**config.mk**
```make
export PLATFORM = ihp-sg13g2
export DESIGN_NAME = inst_fetch
export DESIGN_NICKNAME = d
export VERILOG_FILES = /design/src/rtl/rv32i_pkg.sv /design/src/rtl/inst_fetch_pc_next.sv /design/src/rtl/inst_fetch.sv
export SDC_FILE = /design/constraint.sdc
export NUM_CORES = 1
export LEC_CHECK = 0
export CAP_MARGIN = 25
export CORE_UTILIZATION = 60
export DETAILED_ROUTE_END_ITERATION = 10
export DONT_BUFFER_PORTS = 1
export PLACE_DENSITY = 0.82
export SYNTH_ARGS = -nofsm -noshare
export SYNTH_HDL_FRONTEND = slang
export SYNTH_SLANG_ARGS = --single-unit
```
**constraint.sdc**
```tcl
create_clock -name clk -period 2 [get_ports clk]
set_clock_uncertainty 0.1 [all_clocks]
set_input_delay 0.1 -clock clk [delete_from_list [all_inputs] [get_ports clk]]
set_output_delay 0.1 -clock clk [all_outputs]
set_load 0.02 [all_outputs]
```
**src/rtl/rv32i_pkg.sv**
```systemverilog
// ============================================================================
// Module   : rv32i_pkg
// Purpose  : Shared RV32I constants, fetch FSM encoding and base opcodes.
// Revision : 1.0 - initial release
// ============================================================================
`default_nettype none

package rv32i_pkg;

    localparam int          XLEN      = 32;
    localparam logic [31:0] NOP_INSTR = 32'h0000_0013;

    typedef enum logic [1:0] {
        BOOT  = 2'd0,
        RUN   = 2'd1,
        PAUSE = 2'd2
    } fetch_state_e;

    // Major opcodes (instr[6:0]) consumed by decode
    localparam logic [6:0] OPC_LUI    = 7'b0110111;
    localparam logic [6:0] OPC_AUIPC  = 7'b0010111;
    localparam logic [6:0] OPC_JAL    = 7'b1101111;
    localparam logic [6:0] OPC_JALR   = 7'b1100111;
    localparam logic [6:0] OPC_BRANCH = 7'b1100011;
    localparam logic [6:0] OPC_LOAD   = 7'b0000011;
    localparam logic [6:0] OPC_STORE  = 7'b0100011;
    localparam logic [6:0] OPC_OP_IMM = 7'b0010011;
    localparam logic [6:0] OPC_OP     = 7'b0110011;
    localparam logic [6:0] OPC_SYSTEM = 7'b1110011;

endpackage

`default_nettype wire

```
**src/rtl/inst_fetch_pc_next.sv**
```systemverilog
// ============================================================================
// Module   : pc_next
// Purpose  : Next-PC select: aligned redirect, sequential +4, or hold.
// Revision : 1.0 - initial release
// ============================================================================
`default_nettype none

module pc_next
    import rv32i_pkg::*;
(
    input  logic [XLEN-1:0] i_pc,
    input  logic            i_load,
    input  logic            i_redirect,
    input  logic [XLEN-3:0] i_redirect_base,
    output logic [XLEN-1:0] o_next_pc
);

    always_comb begin
        o_next_pc = i_pc;
        if (i_redirect) begin
            o_next_pc = {i_redirect_base, 2'b00};
        end else if (i_load) begin
            o_next_pc = i_pc + 32'd4;
        end
    end

endmodule

`default_nettype wire

```
**src/rtl/inst_fetch.sv**
```systemverilog
// ============================================================================
// Module   : inst_fetch
// Purpose  : RV32I fetch stage: PC, ROM addressing and IF/ID handshake reg.
// Revision : 1.0 - initial release
// ============================================================================
`default_nettype none

module inst_fetch #(
    parameter logic [31:0] RESET_PC  = 32'h0000_0000,
    parameter int          ROM_WORDS = 62,
    parameter logic [31:0] NOP_INSTR = 32'h0000_0013
) (
    input  logic        clk,
    input  logic        reset_n,
    input  logic        fetch_en,
    input  logic        redirect_valid,
    input  logic [31:0] redirect_pc,
    output logic [31:0] rom_addr,
    input  logic [31:0] rom_data,
    output logic        if_valid,
    input  logic        if_ready,
    output logic [31:0] if_instr,
    output logic [31:0] if_pc,
    output logic [31:0] if_pc_plus4,
    output logic        misalign_err
);

    import rv32i_pkg::*;

    localparam logic [29:0] c_rom_words = 30'(ROM_WORDS);

    fetch_state_e    r_state;
    logic [XLEN-1:0] r_pc;
    logic [XLEN-1:0] w_next_pc;
    logic            w_redirect;
    logic            w_load;
    logic [XLEN-1:0] w_fetch_word;

    assign rom_addr   = r_pc;
    assign w_redirect = redirect_valid && (r_state != BOOT);
    assign w_load     = (r_state == RUN) && fetch_en && (!if_valid || if_ready)
                        && !redirect_valid;

    // Word index compare covers wrap-around too: high addresses are out of range
    assign w_fetch_word = (r_pc[31:2] < c_rom_words) ? rom_data : NOP_INSTR;

    pc_next u_pc_next (
        .i_pc            (r_pc),
        .i_load          (w_load),
        .i_redirect      (w_redirect),
        .i_redirect_base (redirect_pc[31:2]),
        .o_next_pc       (w_next_pc)
    );

    always_ff @(posedge clk) begin
        if (!reset_n) begin
            r_state      <= BOOT;
            r_pc         <= RESET_PC;
            if_valid     <= 1'b0;
            if_instr     <= NOP_INSTR;
            if_pc        <= 32'h0000_0000;
            if_pc_plus4  <= 32'h0000_0004;
            misalign_err <= 1'b0;
        end else begin
            r_pc <= w_next_pc;

            case (r_state)
                BOOT:    r_state <= fetch_en ? RUN : PAUSE;
                RUN:     if (!fetch_en) r_state <= PAUSE;
                PAUSE:   if (fetch_en)  r_state <= RUN;
                default: r_state <= BOOT;
            endcase

            // Redirect flushes the IF/ID register regardless of if_ready
            if (w_redirect) begin
                if_valid <= 1'b0;
                if (redirect_pc[1:0] != 2'b00) begin
                    misalign_err <= 1'b1;
                end
            end else if (w_load) begin
                if_valid    <= 1'b1;
                if_instr    <= w_fetch_word;
                if_pc       <= r_pc;
                if_pc_plus4 <= r_pc + 32'd4;
            end else if (if_valid && if_ready) begin
                if_valid <= 1'b0;
            end
        end
    end

endmodule

`default_nettype wire
```
* Word-level counts from Yosys, hierarchy flattened
Index checks and enable logic that the tools add are counted.
** Cells by class
- Add/sub/neg operators :: 1
- Mux-type cells :: 9
- Bitwise operators :: 2
- Equality and inequality tests :: 4
- $lt $le $gt $ge :: 1
- Reduce and logical (&&, ||, !) cells :: 17
** Operators with widths (count)
- 32-bit two-way mux :: 3
- 32-bit by 3-bit adder with 32-bit output, second input constant :: 1
- 30-bit by 6-bit less-than comparator with 1-bit output, second input constant :: 1
- 2-bit nonzero test :: 4
- 2-bit two-way mux :: 3
- 2-bit case mux with 3 select lines :: 1
- 2-bit AND reduction :: 3
- 1-bit logical AND :: 5
- 2-bit != test, second input constant :: 2
- 2-bit by 1-bit == test with 1-bit output, second input constant :: 1
- 2-bit == test, second input constant :: 1
- 1-bit zero test :: 2
- 2-bit zero test :: 1
- 1-bit two-way mux :: 2
- 1-bit inverter :: 2
- 2-bit OR reduction :: 1
- 1-bit logical OR :: 1
** Storage, ports and cells
- Input port bits :: 69
- Logic and storage cells :: 42
- Bits in registers :: 132

* Logic depth before layout (Yosys ltp)
Gate-level depths: netlist of run 1.
- Word-level depth :: 6
- Depth in mapped cells :: 8

* Cells and area by module
From an unflattened synthesis of run 1, not the netlist that was laid out.
** Unflattened totals
- Cell total of the unflattened synthesis :: 780
- Area, all modules :: 12668.0 µm²
** By module, submodules not included
- inst_fetch :: times used 1, cells an instance 587, area an instance 10755.6 µm², seq. area each 6368.5 µm²
- pc_next :: times used 1, cells an instance 193, area an instance 1912.3 µm², seq. area each 0.0 µm²

* Worst setup path after synthesis of run 1
OpenSTA, ideal clock, no wires.
- Path kind :: register to register
- Start :: register r_pc[6], in the netlist rom_addr[6]
- End :: register if_pc_plus4[28]
- Arrival time :: 1.318 ns
- Data required time :: 1.778 ns
- Setup slack :: 0.459 ns
- Library setup time :: 0.122 ns
- Stages on the path, launching flop included :: 9
- Path buffers :: 3
- Path through :: dfrbpq_1 > buf_2 > nand4_1 > buf_1 > or4_1 > buf_4 > or4_1 > xor2_1 > a21oi_2
** Between the ends
- Cells in the longest elaborated chain, start to end :: 1
** Ends and longest elaborated chain
- start, declared :: RTL line inst_fetch.sv:33 : logic [XLEN-1:0] r_pc;
- start signal, assigned :: RTL line inst_fetch.sv:65 : r_pc <= w_next_pc;
- 32-bit by 3-bit adder with 32-bit output :: RTL line inst_fetch.sv:84 : if_pc_plus4 <= r_pc + 32'd4;
- end signal, assigned :: RTL line inst_fetch.sv:84
- end, declared :: RTL line inst_fetch.sv:24 : output logic [31:0] if_pc_plus4,
Every way passes these cells.
A chain may end at the register's enable or synchronous reset.

* Final worst setup path of run 1
- Start :: register r_pc[3], in the netlist rom_addr[3]
- End :: register r_pc[29], in the netlist rom_addr[29]
** Between the ends
- Cells in the longest elaborated chain, start to end :: 3
** Ends and longest elaborated chain
- 32-bit by 3-bit adder with 32-bit output :: RTL line inst_fetch_pc_next.sv:23 : o_next_pc = i_pc + 32'd4;
- 32-bit two-way mux :: RTL line inst_fetch_pc_next.sv:22 : end else if (i_load) begin
- 32-bit two-way mux :: RTL line inst_fetch_pc_next.sv:20 : if (i_redirect) begin
Every way passes these cells. The select of a mux whose other input is x is not followed.

==> metrics.csv, run 1 <==
stage;metric;value;unit
outcome;status;complete, but fails checks;
outcome;failing checks;max-fanout violations;
worst_setup_path;worst r2r src;rom_addr[3];
worst_setup_path;slowest CP cell;dlygate4sd3_1;
clock_tree;root buf cell;buf_4;
flow_run;Max-cap violations;0;
sta;f_max;520;MHz
sta;Final Critical Period;1.92;ns
sta;Rel. slew slack;82.2;%
clock_tree;worst skew pair latency;0.43;ns
pwr;Pwr Total;5.79;mW
sta;final hold vios;0;
synthesis;synthesized area;11400;um^2
place;post-detailed-placement cell area;12300;um^2
sta;Worst-Margin Slew;0.447;ns
global_routing;initial antenna violation count;0;
hold_path;Hold Path Depth;2;
hold_path;Hold EP;r_state[1];
worst_setup_path;R2R setup slack;0.08;ns
global_routing;first-pass GRT wire length;42.7;mm
global_routing;vias in the first global route;5877;
die;Initial Util;60.9;%
drt;post-route ant nets;0;
clock_tree;Clock Path Buffers;3;
pwr;Pleak;369;nW
synthesis;Distinct cells, synth;33;
sta;fin crit share;96.1;%
drt;via count;6024;
cells_and_area;Antenna Cells;0;
sta;max-fanout violation count;1;
clock_tree;CTS tree;built;
place;I/O Buffers;0;
die;Core Area;18700;um^2
worst_setup_path;worst-case reg-to-reg path depth;7;
clock_tree;Num CTS Buffers;49;
die;IO Pins;199;
die;# rows;36;
worst_setup_path;crit-path max cell delay;0.38;ns
hold_path;Worst Hold Class;in -> reg;
global_routing;gr usage total;12.9;%
sta;Final Setup Violations;0;
place;Placer Congestion;0.571;
cells_and_area;fin cells;953;
worst_setup_path;cells along the critical path;nand2_1, or4_1, buf_1, nor3_1, xnor2_1, o21ai_1, dlygate4sd3_1;
cells_and_area;area occupied by multi-input gates;4430;um^2
global_routing;largest net degree at the start of global routing;37;
worst_setup_path;r2r endpoint;rom_addr[29];
cells_and_area;share of cells above drive strength 1;6.72;%
cells_and_area;most common cell after layout, fill and taps aside;tiehi;
synthesis;Top FF cell, synth;dfrbpq_1;
die;chip width;173;um
worst_setup_path;Worst Path Required;2.21;ns
clock_tree;Sink Count;126;
worst_setup_path;crit path max fanout;8;
hold_path;min-delay src;fetch_en;
cells_and_area;most frequent cells in the layout;126 x tiehi, 124 x dfrbpq_1, 94 x buf_1, 87 x a21oi_1, 77 x nand2_1;
drt;drt total wl;28.8;mm
global_routing;grt total ovfl;0;
drt;Iter 0 DRT Violations;519;
sta;setup tns final;0;ns
synthesis;Synth Register Bits;126;
worst_setup_path;crit path kind;reg -> reg;
place;DP HPWL;20.8;mm
worst_setup_path;Crit. End Element;flip-flop;
clock_tree;H-tree levels;5;
synthesis;Mean Syn Cell Area;16.5;um^2
sta;RSZ-0062 raised after global routing;false;
pwr;Max IR drop VDD;7.88;mV
place;dpl cells;823;
cells_and_area;FF+latch area;6180;um^2
cells_and_area;Area Growth Syn to Fin;26.4;%
clock_tree;clk slew on worst S/H paths;0.04;ns
pwr;PD cells;403;nW/um^2
sta;Slew Viols, Final;0;
drt;DR DRC count;0;
drt;Routed WL per cell;30.2;um
cells_and_area;FILL cells;726;
die;Die Footprint;29800;um^2
synthesis;Mapped Cells;688;
die;DIE HEIGHT;173;um
worst_setup_path;Critical Path AT;2.13;ns
synthesis;Seq/Total Area, Yosys;54.3;%
drt;vias per cell;6.32;
die;n_taps;0;
worst_setup_path;Worst setup SP type;flip-flop;
cells_and_area;Final Cell Area;14400;um^2
drt;drt first pass iters;4;
cells_and_area;# nets final;1022;
synthesis;Ys Warns;1;
cell type report:
type	count	area share (%)
Sequential cell	126	43.0
Multi-Input combinational cell	466	30.8
Timing Repair Buffer	169	13.2
Tie cell	132	6.67
Clock buffer	49	5.96
Inverter	9	0.341
Clock inverter	2	0.0758
layer usage:
metal   global-route usage (%)  wire (um)
Metal2                    32.7      14000
Metal3                    19.3      12400
Metal4                    1.03       2430
Metal5                       0         10
stage by stage:
stage	hold WS, ns	util (%)	worst slack (ns)
after CTS	0.0291	76.5	0.0326
after floorplan	0.0528	-	0.459
after global placement	0.0561	65.8	0.358
after detailed placement	0.0591	65.8	0.322
final	0.0475	76.9	0.0780
after global routing	0.0279	76.9	0.00237
sequential cells by signal (all words and copies together) (netlist names):
signal        flops
if_instr         32
if_pc            30
if_pc_plus4      30
rom_addr         30
r_state           2
if_valid          1
misalign_err      1
synth_stat cells, types with 3 or more instances:
cell,instances,share of area [%]
and3_1,3,0.34
nand2b_1,6,0.48
a21oi_1,87,6.9
o21ai_1,47,3.8
nand3_1,19,1.5
inv_1,9,0.43
buf_2,17,1.4
or4_1,3,0.38
dfrbpq_1,126,54
buf_1,63,4.0
mux2_1,4,0.64
and2_1,15,1.2
nor3_1,15,1.2
buf_8,3,0.62
xor2_1,14,1.8
nor4_1,13,1.2
nand2_1,78,5.0
nand4_1,17,1.6
xnor2_1,10,1.3
a22oi_1,49,4.7
nor2b_1,9,0.72
and4_1,5,0.64
nor2_1,60,3.8
nor4_2,3,0.57
critical path, delay by kind of cell, from the launching register on:
| family | cells | cell delay, ns |
|---|---|---|
| DFF | 1 | 0.31 |
| AOI/OAI and AO/OA | 1 | 0.07 |
| and+or+nand+nor | 3 | 0.66 |
| xor gates and xnor gates | 1 | 0.13 |
| buffers and inverters | 2 | 0.54 |
worst max path at each step:
stage / start / endpoint / slack [ns] / cells after the start
after global placement: rom_addr[25] / if_instr[0] / 0.36 / 6
after CTS: rom_addr[16] / rom_addr[29] / 0.03 / 7
after floorplan: rom_addr[6] / if_pc_plus4[28] / 0.46 / 8
after detailed placement: rom_addr[25] / if_instr[0] / 0.32 / 6
after global routing: rom_addr[12] / rom_addr[29] / 0.002 / 7
final: rom_addr[3] / rom_addr[29] / 0.08 / 7
report_power, final:
part / internal, mW / switching (mW) / total, mW
Clock: 1.19 / 0.719 / 1.91
Combinational: 0.146 / 0.214 / 0.360
Sequential: 3.47 / 0.0578 / 3.53
logic make-up (layout without fill, tap and decap cells):
| family | Yosys count | after routing | synth area share, % |
|---|---|---|---|
| compound gates | 188 | 188 | 16.0 |
| xor+xnor | 24 | 24 | 3.06 |
| buf+inv | 94 | 229 | 6.69 |
| flops | 126 | 126 | 54.3 |
| mux | 4 | 4 | 0.638 |
| other cells | 2 | 132 | 0.128 |
| simple gates | 250 | 250 | 19.2 |
timing repair:
action                     4_1_cts  5_1_grt
setup endpoints to repair        0        1
resized for setup                0        3
setup buffers                    0        3
hold buffers                    69        0
hold endpoints to repair        91        0
(Power assumes the default switching activity.)
==> run 2, diff against run 1 <==
--- a/config.mk
+++ b/config.mk
@@ -12,4 +12,5 @@
 export PLACE_DENSITY = 0.82
 export SYNTH_ARGS = -nofsm -noshare
 export SYNTH_HDL_FRONTEND = slang
+export SYNTH_HIERARCHICAL = 1
 export SYNTH_SLANG_ARGS = --single-unit
==> run 2 against run 1 <==
  * The flow still finishes with violations (max-fanout violations)
  * Register-to-register slack better by 0.06 ns
  * Power grew 27%
  * Via count grew 9.2%
  * Sequential power is 3% higher
  * Core utilization grew 0.71 points
  * Sequential share of layout area decreased by 3.6 points
  * Synthesized area rose by 11%
  * Combinational power up 13%
  * Maximum frequency is 3.4% higher
  * Design area is 12% higher
  * Critical path type unchanged
  * Largest cell class unchanged
  * Largest power group unchanged
==> metrics.csv, run 2 <==
stage;metric;value;unit;change
global_routing;initial antenna violation count;0;;unchanged
drt;Routed WL per cell;28.8;um;-4.8%
pwr;combinational share of power;5.5;%;-0.7 points
cells_and_area;Antenna Cells;0;;unchanged
cells_and_area;share of cells above drive strength 1;6.02;%;-0.70 points
drt;post-route ant nets;0;;unchanged
die;Core Area;20800;um^2;+11%
synthesis;Seq/Total Area, Yosys;50.3;%;-4.0 points
sta;f_max;538;MHz;+3.4%
sta;Worst-Margin Slew;0.316;ns;-0.131 ns
outcome;status;complete, but fails checks;;
die;Die Footprint;32500;um^2;+9.1%
clock_tree;H-tree levels;5;;unchanged
pwr;Max IR drop VDD;4.23;mV;-46%
synthesis;post-synthesis xor/xnor area fraction;4.47;%;+1.4 points
cells_and_area;most common cell after layout, fill and taps aside;nand2_1;;
clock_tree;Sink Count;130;;+3.2%
sta;Slew Viols, Final;0;;unchanged
cells_and_area;FILL cells;805;;+11%
global_routing;vias in the first global route;6297;;+7.1%
drt;drt total wl;30.6;mm;+6.3%
synthesis;simple-gate share of the synthesized area;27.1;%;+7.9 points
worst_setup_path;Worst setup SP type;flip-flop;;
cells_and_area;FF+latch area;6370;um^2;+3.1%
worst_setup_path;r2r endpoint;rom_addr[12];;
synthesis;main combinational cell family by area after synthesis;simple AND/OR/NAND/NOR gates;;
global_routing;most used routing layer in global routing;Metal2;;
sta;max-fanout violation count;1;;unchanged
sta;Rel. slew slack;87.4;%;+5.2 points
pwr;Pwr Total;7.39;mW;+27%
pwr;share of power burned in registers;49.4;%;-12 points
sta;fin crit share;93.0;%;-3.1 points
synthesis;Yosys top cell area share;50.3;%;-4.0 points
synthesis;Mean Syn Cell Area;16.2;um^2;-1.7%
pwr;Pleak;416;nW;+13%
synthesis;Top FF cell, synth;dfrbpq_1;;
sta;final hold vios;0;;unchanged
global_routing;first-pass GRT wire length;46.5;mm;+8.8%
die;DIE HEIGHT;180;um;+4.4%
worst_setup_path;worst r2r src;if_valid;;
worst_setup_path;R2R setup slack;0.14;ns;+0.06 ns
sta;Final Setup Violations;0;;unchanged
die;# rows;38;;+5.6%
synthesis;mux contribution to synthesized area;0.143;%;-0.50 points
global_routing;Metal3 Use GR;18.4;%;-0.84 points
place;post-detailed-placement cell area;13500;um^2;+9.5%
sta;RSZ-0062 raised after global routing;false;;
worst_setup_path;Critical Path AT;2.00;ns;-0.13 ns
sta;Worst Hold Margin;0.124;ns;+0.0767 ns
place;Placer Congestion;0.560;;-1.8%
sta;final worst slack;0.141;ns;+0.0630 ns
place;DP Worst Slack;0.161;ns;-0.161 ns
flow_run;Max-cap violations;0;;unchanged
place;DP HPWL;21.7;mm;+4.2%
synthesis;synthesized area;12700;um^2;+11%
cells_and_area;area occupied by multi-input gates;5330;um^2;+21%
synthesis;Compound-Gate Fraction of Synth Area;10.4;%;-5.6 points
synthesis;Mapped Cells;780;;+13%
pwr;Clk network pwr share;45.1;%;+12 points
die;Initial Util;60.8;%;about the same
sta;setup tns final;0;ns;unchanged
clock_tree;CTS tree;built;;
hold_path;Worst Hold Class;in -> reg;;
die;IO Pins;199;;unchanged
synthesis;Distinct cells, synth;33;;unchanged
hold_path;Hold Path Depth;2;;unchanged
drt;DR DRC count;0;;unchanged
die;chip width;180;um;+4.4%
synthesis;count leader, synth;nand2_1;;
synthesis;Synth top cells by count;143 x nand2_1, 130 x dfrbpq_1, 86 x a21oi_1;;
worst_setup_path;Crit. End Element;flip-flop;;
place;I/O Buffers;0;;unchanged
worst_setup_path;crit path kind;reg -> reg;;
cells_and_area;Area Growth Syn to Fin;27.6;%;
drt;drt first pass iters;5;;+1
synthesis;Synth Register Bits;130;;+3.2%
hold_path;min-delay src;fetch_en;;
sta;Final Critical Period;1.86;ns;-0.0630 ns
drt;vias per cell;6.18;;-2.2%
synthesis;main area contributors after synthesis;dfrbpq_1 50%, nand2_1 8.2%, a21oi_1 6.2%;;
clock_tree;root buf cell;buf_8;;
cells_and_area;most frequent cells in the layout;143 x nand2_1, 130 x dfrbpq_1, 130 x tiehi, 103 x buf_1, 86 x a21oi_1;;
pwr;PD cells;457;nW/um^2;+13%
drt;Iter 0 DRT Violations;492;;-5.2%
global_routing;largest net degree at the start of global routing;62;;+68%
cells_and_area;Final Cell Area;16200;um^2;+12%
hold_path;Hold EP;r_state[1];;
clock_tree;clk slew on worst S/H paths;0.02;ns;-0.02 ns
global_routing;Metal4 Use GR;0.0412;%;-0.99 points
outcome;failing checks;max-fanout violations;;
worst_setup_path;crit path max fanout;8;;unchanged
global_routing;Metal2 Use GR;32.4;%;-0.26 points
die;n_taps;0;;unchanged
synthesis;Ys Warns;4;;+3
global_routing;gr usage total;12.3;%;-0.54 points
synthesis;Yosys top cell by area;dfrbpq_1;;
pwr;Switch Pwr;1.26;mW;+27%
worst_setup_path;worst-case reg-to-reg path depth;9;;+2
clock_tree;Num CTS Buffers;49;;unchanged
worst_setup_path;Worst Path Required;2.14;ns;-0.07 ns
clock_tree;Clock Path Buffers;3;;unchanged
pwr;internal power;6.13;mW;+28%
clock_tree;worst skew pair latency;0.36;ns;-0.07 ns
global_routing;grt total ovfl;0;;unchanged
pwr;sw frac;17.1;%;-0.019 points
drt;via count;6579;;+9.2%
cells_and_area;# nets final;1133;;+11%
-- run 2: changes by cell type after synthesis, moves of 13 or more --
cell / previous run / this run
nand3_1: 19 / 63
xnor2_1: 10 / 26
nand2_1: 78 / 143
or4_1: 3 / 20
a22oi_1: 49 / 4
and2_1: 15 / 36
buf_1: 63 / 39
nor2b_1: 9 / 22
nor2_1: 60 / 25
-- run 2: metal layers --
metal   wire (um)  vias up
Metal2      16000     3127
Metal5         22        -
Metal4       1290        2
Metal3      13300      243
Metal1          -     3207
-- run 2: metrics by stage --
stage	utilization [%]	instances
after floorplan	-	909
after global placement	64.7	935
after detailed placement	64.7	935
after CTS	77.3	1054
after global routing	77.6	1064
final	77.6	1064
-- run 2: power by group through the flow --
stage	logic, mW	clock network (mW)	registers (mW)
2_1_floorplan	0.228	0	3.68
3_3_place_gp	0.281	0	3.67
3_5_place_dp	0.291	0	3.67
4_1_cts	0.389	3.34	3.65
5_1_grt	0.447	3.48	3.65
6_report	0.408	3.33	3.65
-- run 2: cell type report --
class / count / area share [%]
clock buffer: 49 / 9.31
inverter: 18 / 0.629
tie: 130 / 5.84
timing repair buffer: 174 / 11.8
sequential: 130 / 39.4
clock inverter: 2 / 0.0674
multi-input combinational: 561 / 33.0
-- run 2: worst max path at each step --
stage,startpoint,to,slack (ns),depth (start not counted)
after floorplan,if_valid,rom_addr[30],0.10,13
after global placement,if_valid,rom_addr[24],0.25,10
after detailed placement,if_valid,rom_addr[23],0.16,10
after CTS,reset_n,if_pc[24],0.008,6
after global routing,if_valid,rom_addr[12],0.03,9
final,if_valid,rom_addr[12],0.14,9
-- run 2: cell families (layout without fill, tap and decap cells) --
kind of cell    Yosys count  after routing
mux                       1              1
buf+inv                  88            243
flops                   130            130
other cells               1            130
xor+xnor                 39             39
simple gates            377            377
compound gates          144            144
-- run 2: repair_timing --
| item | CTS | global route |
|---|---|---|
| hold buffers | 68 | 0 |
| setup endpoints to repair | 0 | 4 |
| gates resized for setup | 0 | 1 |
| hold endpoints to repair | 96 | 0 |
| setup buffers | 0 | 0 |
-- run 2: worst max-delay path, stage by stage, from the launching register on --
cell,delay (ns)
dfrbpq_1,0.23
nand2b_1,0.10
nand4_1,0.18
inv_2,0.13
nand4_1,0.24
or3_1,0.25
buf_1,0.16
or4_1,0.21
nand3_1,0.05
and2_1,0.09
==> run 3, diff against run 2 <==
==> constraint.sdc (replaced) <==
create_clock -name clk -period 2 [get_ports clk]
set_clock_uncertainty 0.1 [all_clocks]
set_input_delay 0.2 -clock clk [delete_from_list [all_inputs] [get_ports clk]]
set_output_delay 0.2 -clock clk [all_outputs]
set_load 0.02 [all_outputs]
==> run 3 against run 2 <==
  * The flow still finishes with violations (max-fanout violations)
  * Non-clock buffer count up 12
  * Via count up 1.6%
  * Worst hold slack better by 0.060 ns
  * Global-route usage up 0.45 points
  * Core utilization up 0.76 points
  * Power about the same
  * Setup slack worse by 0.060 ns
  * Sequential power about the same
  * Die area unchanged
  * Flip-flop and latch count unchanged
  * Sequential share of layout area down 0.37 points
==> metrics.csv, run 3 (synthesis results as in run 2) <==
stage;metric;value;unit;change
worst_setup_path;Buf/Inv on CP;4;;+2
clock_tree;clk slew on worst S/H paths;0.03;ns;about the same
die;Core Area;20800;um^2;unchanged
clock_tree;Sink Count;130;;unchanged
cells_and_area;Area Growth Syn to Fin;28.8;%;
global_routing;gr usage total;12.8;%;+0.45 points
global_routing;largest net degree at the start of global routing;43;;-31%
worst_setup_path;worst r2r src;if_valid;;
global_routing;initial antenna violation count;0;;unchanged
worst_setup_path;r2r endpoint;rom_addr[8];;
clock_tree;worst skew pair latency;0.36;ns;about the same
worst_setup_path;R2R setup slack;0.08;ns;-0.06 ns
cells_and_area;# nets final;1145;;+1.1%
sta;fin crit share;95.9;%;+3.0 points
cells_and_area;FILL cells;797;;-0.99%
hold_path;Worst Hold Class;in -> reg;;
clock_tree;CTS tree;built;;
worst_setup_path;Worst Path Required;2.14;ns;about the same
place;DP HPWL;21.6;mm;-0.76%
worst_setup_path;crit-path max cell delay;0.37;ns;+0.12 ns
cells_and_area;Finished Core Util;78.4;%;+0.76 points
flow_run;Max-cap violations;0;;unchanged
place;dpl cells;937;;+0.21%
drt;post-route ant nets;0;;unchanged
worst_setup_path;Crit. End Element;flip-flop;;
die;IO Pins;199;;unchanged
die;DIE HEIGHT;180;um;unchanged
pwr;Pleak;411;nW;-1.2%
drt;Routed WL per cell;29.6;um;+3.1%
cells_and_area;Final Cell Area;16300;um^2;+0.98%
sta;Worst-Margin Slew;0.320;ns;+0.00399 ns
cells_and_area;share of cells above drive strength 1;6.60;%;+0.58 points
hold_path;Hold EP;if_pc_plus4[2];;
place;Placer Congestion;0.563;;+0.45%
sta;Rel. slew slack;87.3;%;-0.16 points
cells_and_area;Antenna Cells;0;;unchanged
drt;vias per cell;6.21;;+0.46%
drt;via count;6684;;+1.6%
worst_setup_path;cells along the critical path;nand2b_1, nand4_1, inv_2, nand4_1, buf_2, buf_1, nor3_1, xnor2_1, o21ai_1, and2_1, dlygate4sd3_1;;
die;# rows;38;;unchanged
drt;DR DRC count;0;;unchanged
drt;drt first pass iters;5;;unchanged
die;chip width;180;um;unchanged
hold_path;min-delay src;reset_n;;
hold_path;Hold Path Depth;2;;unchanged
cells_and_area;most frequent cells in the layout;143 x nand2_1, 130 x tiehi, 129 x dfrbpq_1, 103 x buf_1, 86 x a21oi_1;;
die;Initial Util;60.8;%;unchanged
drt;drt total wl;31.9;mm;+4.2%
drt;Iter 0 DRT Violations;490;;-0.41%
outcome;status;complete, but fails checks;;
sta;Final Setup Violations;0;;unchanged
global_routing;vias in the first global route;6385;;+1.4%
place;post-detailed-placement cell area;13500;um^2;unchanged
global_routing;grt total ovfl;0;;unchanged
worst_setup_path;slowest CP cell;dlygate4sd3_1;;
worst_setup_path;crit path kind;reg -> reg;;
pwr;PD cells;453;nW/um^2;-0.89%
cells_and_area;fin cells;1076;;+1.1%
place;I/O Buffers;0;;unchanged
sta;final hold vios;0;;unchanged
sta;f_max;521;MHz;-3.1%
worst_setup_path;worst-case reg-to-reg path depth;11;;+2
worst_setup_path;crit path max fanout;4;;-4
worst_setup_path;most used cell, CP;nand4_1;;
cells_and_area;most common cell after layout, fill and taps aside;nand2_1;;
pwr;Max IR drop VDD;8.43;mV;+99%
clock_tree;Num CTS Buffers;49;;unchanged
clock_tree;H-tree levels;5;;unchanged
clock_tree;root buf cell;buf_8;;
worst_setup_path;Critical Path Stages;11;;+2
sta;max-fanout violation count;1;;unchanged
die;n_taps;0;;unchanged
worst_setup_path;Crit path max-delay family;buffers and inverters;;
worst_setup_path;Critical Path AT;2.05;ns;+0.05 ns
global_routing;first-pass GRT wire length;48.0;mm;+3.2%
sta;Slew Viols, Final;0;;unchanged
sta;Final Critical Period;1.92;ns;+0.0596 ns
sta;setup tns final;0;ns;unchanged
die;Die Footprint;32500;um^2;unchanged
clock_tree;Clock Path Buffers;3;;unchanged
worst_setup_path;Worst setup SP type;flip-flop;;
outcome;failing checks;max-fanout violations;;
==> run 3: cell types whose count changed in the layout (fill, tap and decap cells not counted), sizes merged <==
cell         delta
dlygate4sd3     +7
buf             +5
==> run 3: repair_timing <==
| action | in CTS | in global routing |
|---|---|---|
| setup endpoints to repair | 0 | 17 |
| hold endpoints to repair | 94 | 0 |
| setup buffers | 0 | 6 |
| hold buffers | 75 | 0 |
| gates resized for setup | 0 | 6 |
==> run 3: worst register-to-register path, stage by stage, from the launching register on <==
cell and delay (ns):
dfrbpq_2 0.22, nand2b_1 0.08, nand4_1 0.18, inv_2 0.09, nand4_1 0.13, buf_2 0.13, buf_1 0.09, nor3_1 0.13
xnor2_1 0.12, o21ai_1 0.07, and2_1 0.08, dlygate4sd3_1 0.37
==> run 3: through the flow <==
step / hold slack, ns / total power, mW / setup slack (ns)
3_3_place_gp: 0.157 / 3.95 / 0.250
4_1_cts: 0.128 / 7.37 / 0.00812
2_1_floorplan: 0.153 / 3.91 / 0.104
5_1_grt: 0.189 / 7.58 / -0.0393
3_5_place_dp: 0.162 / 3.96 / 0.178
6_report: 0.185 / 7.39 / 0.0814
==> run 3: report_power, final <==
group | internal (mW) | switching, mW | total (mW)
logic | 0.171 | 0.235 | 0.407
clock network | 2.37 | 0.973 | 3.34
registers | 3.59 | 0.0589 | 3.64
==> run 3: cell type report <==
cell class / count / area [um^2] / share of cell area [%]
multi-input combinational: 561 / 5350 / 32.8
clock buffer: 49 / 1500 / 9.22
tie: 130 / 943 / 5.78
inverter: 18 / 102 / 0.623
timing repair buffer: 186 / 2040 / 12.5
sequential: 130 / 6370 / 39.0
clock inverter: 2 / 10.9 / 0.0667
==> run 3: how the worst max path moves through the flow <==
stage	end	from	slack, ns
5_1_grt	rom_addr[8]	if_valid	-0.04
2_1_floorplan	rom_addr[30]	if_valid	0.10
3_5_place_dp	rom_addr[27]	if_valid	0.18
6_report	rom_addr[8]	if_valid	0.08
4_1_cts	if_instr[2]	reset_n	0.008
3_3_place_gp	rom_addr[12]	if_valid	0.25
==> run 3: metal layers <==
metal	wire length (um)	track usage [%]	vias to the layer above
Metal5	0	0	-
Metal4	1990	1.25	0
Metal3	13300	18.5	304
Metal2	16600	33.2	3149
Metal1	-	-	3231
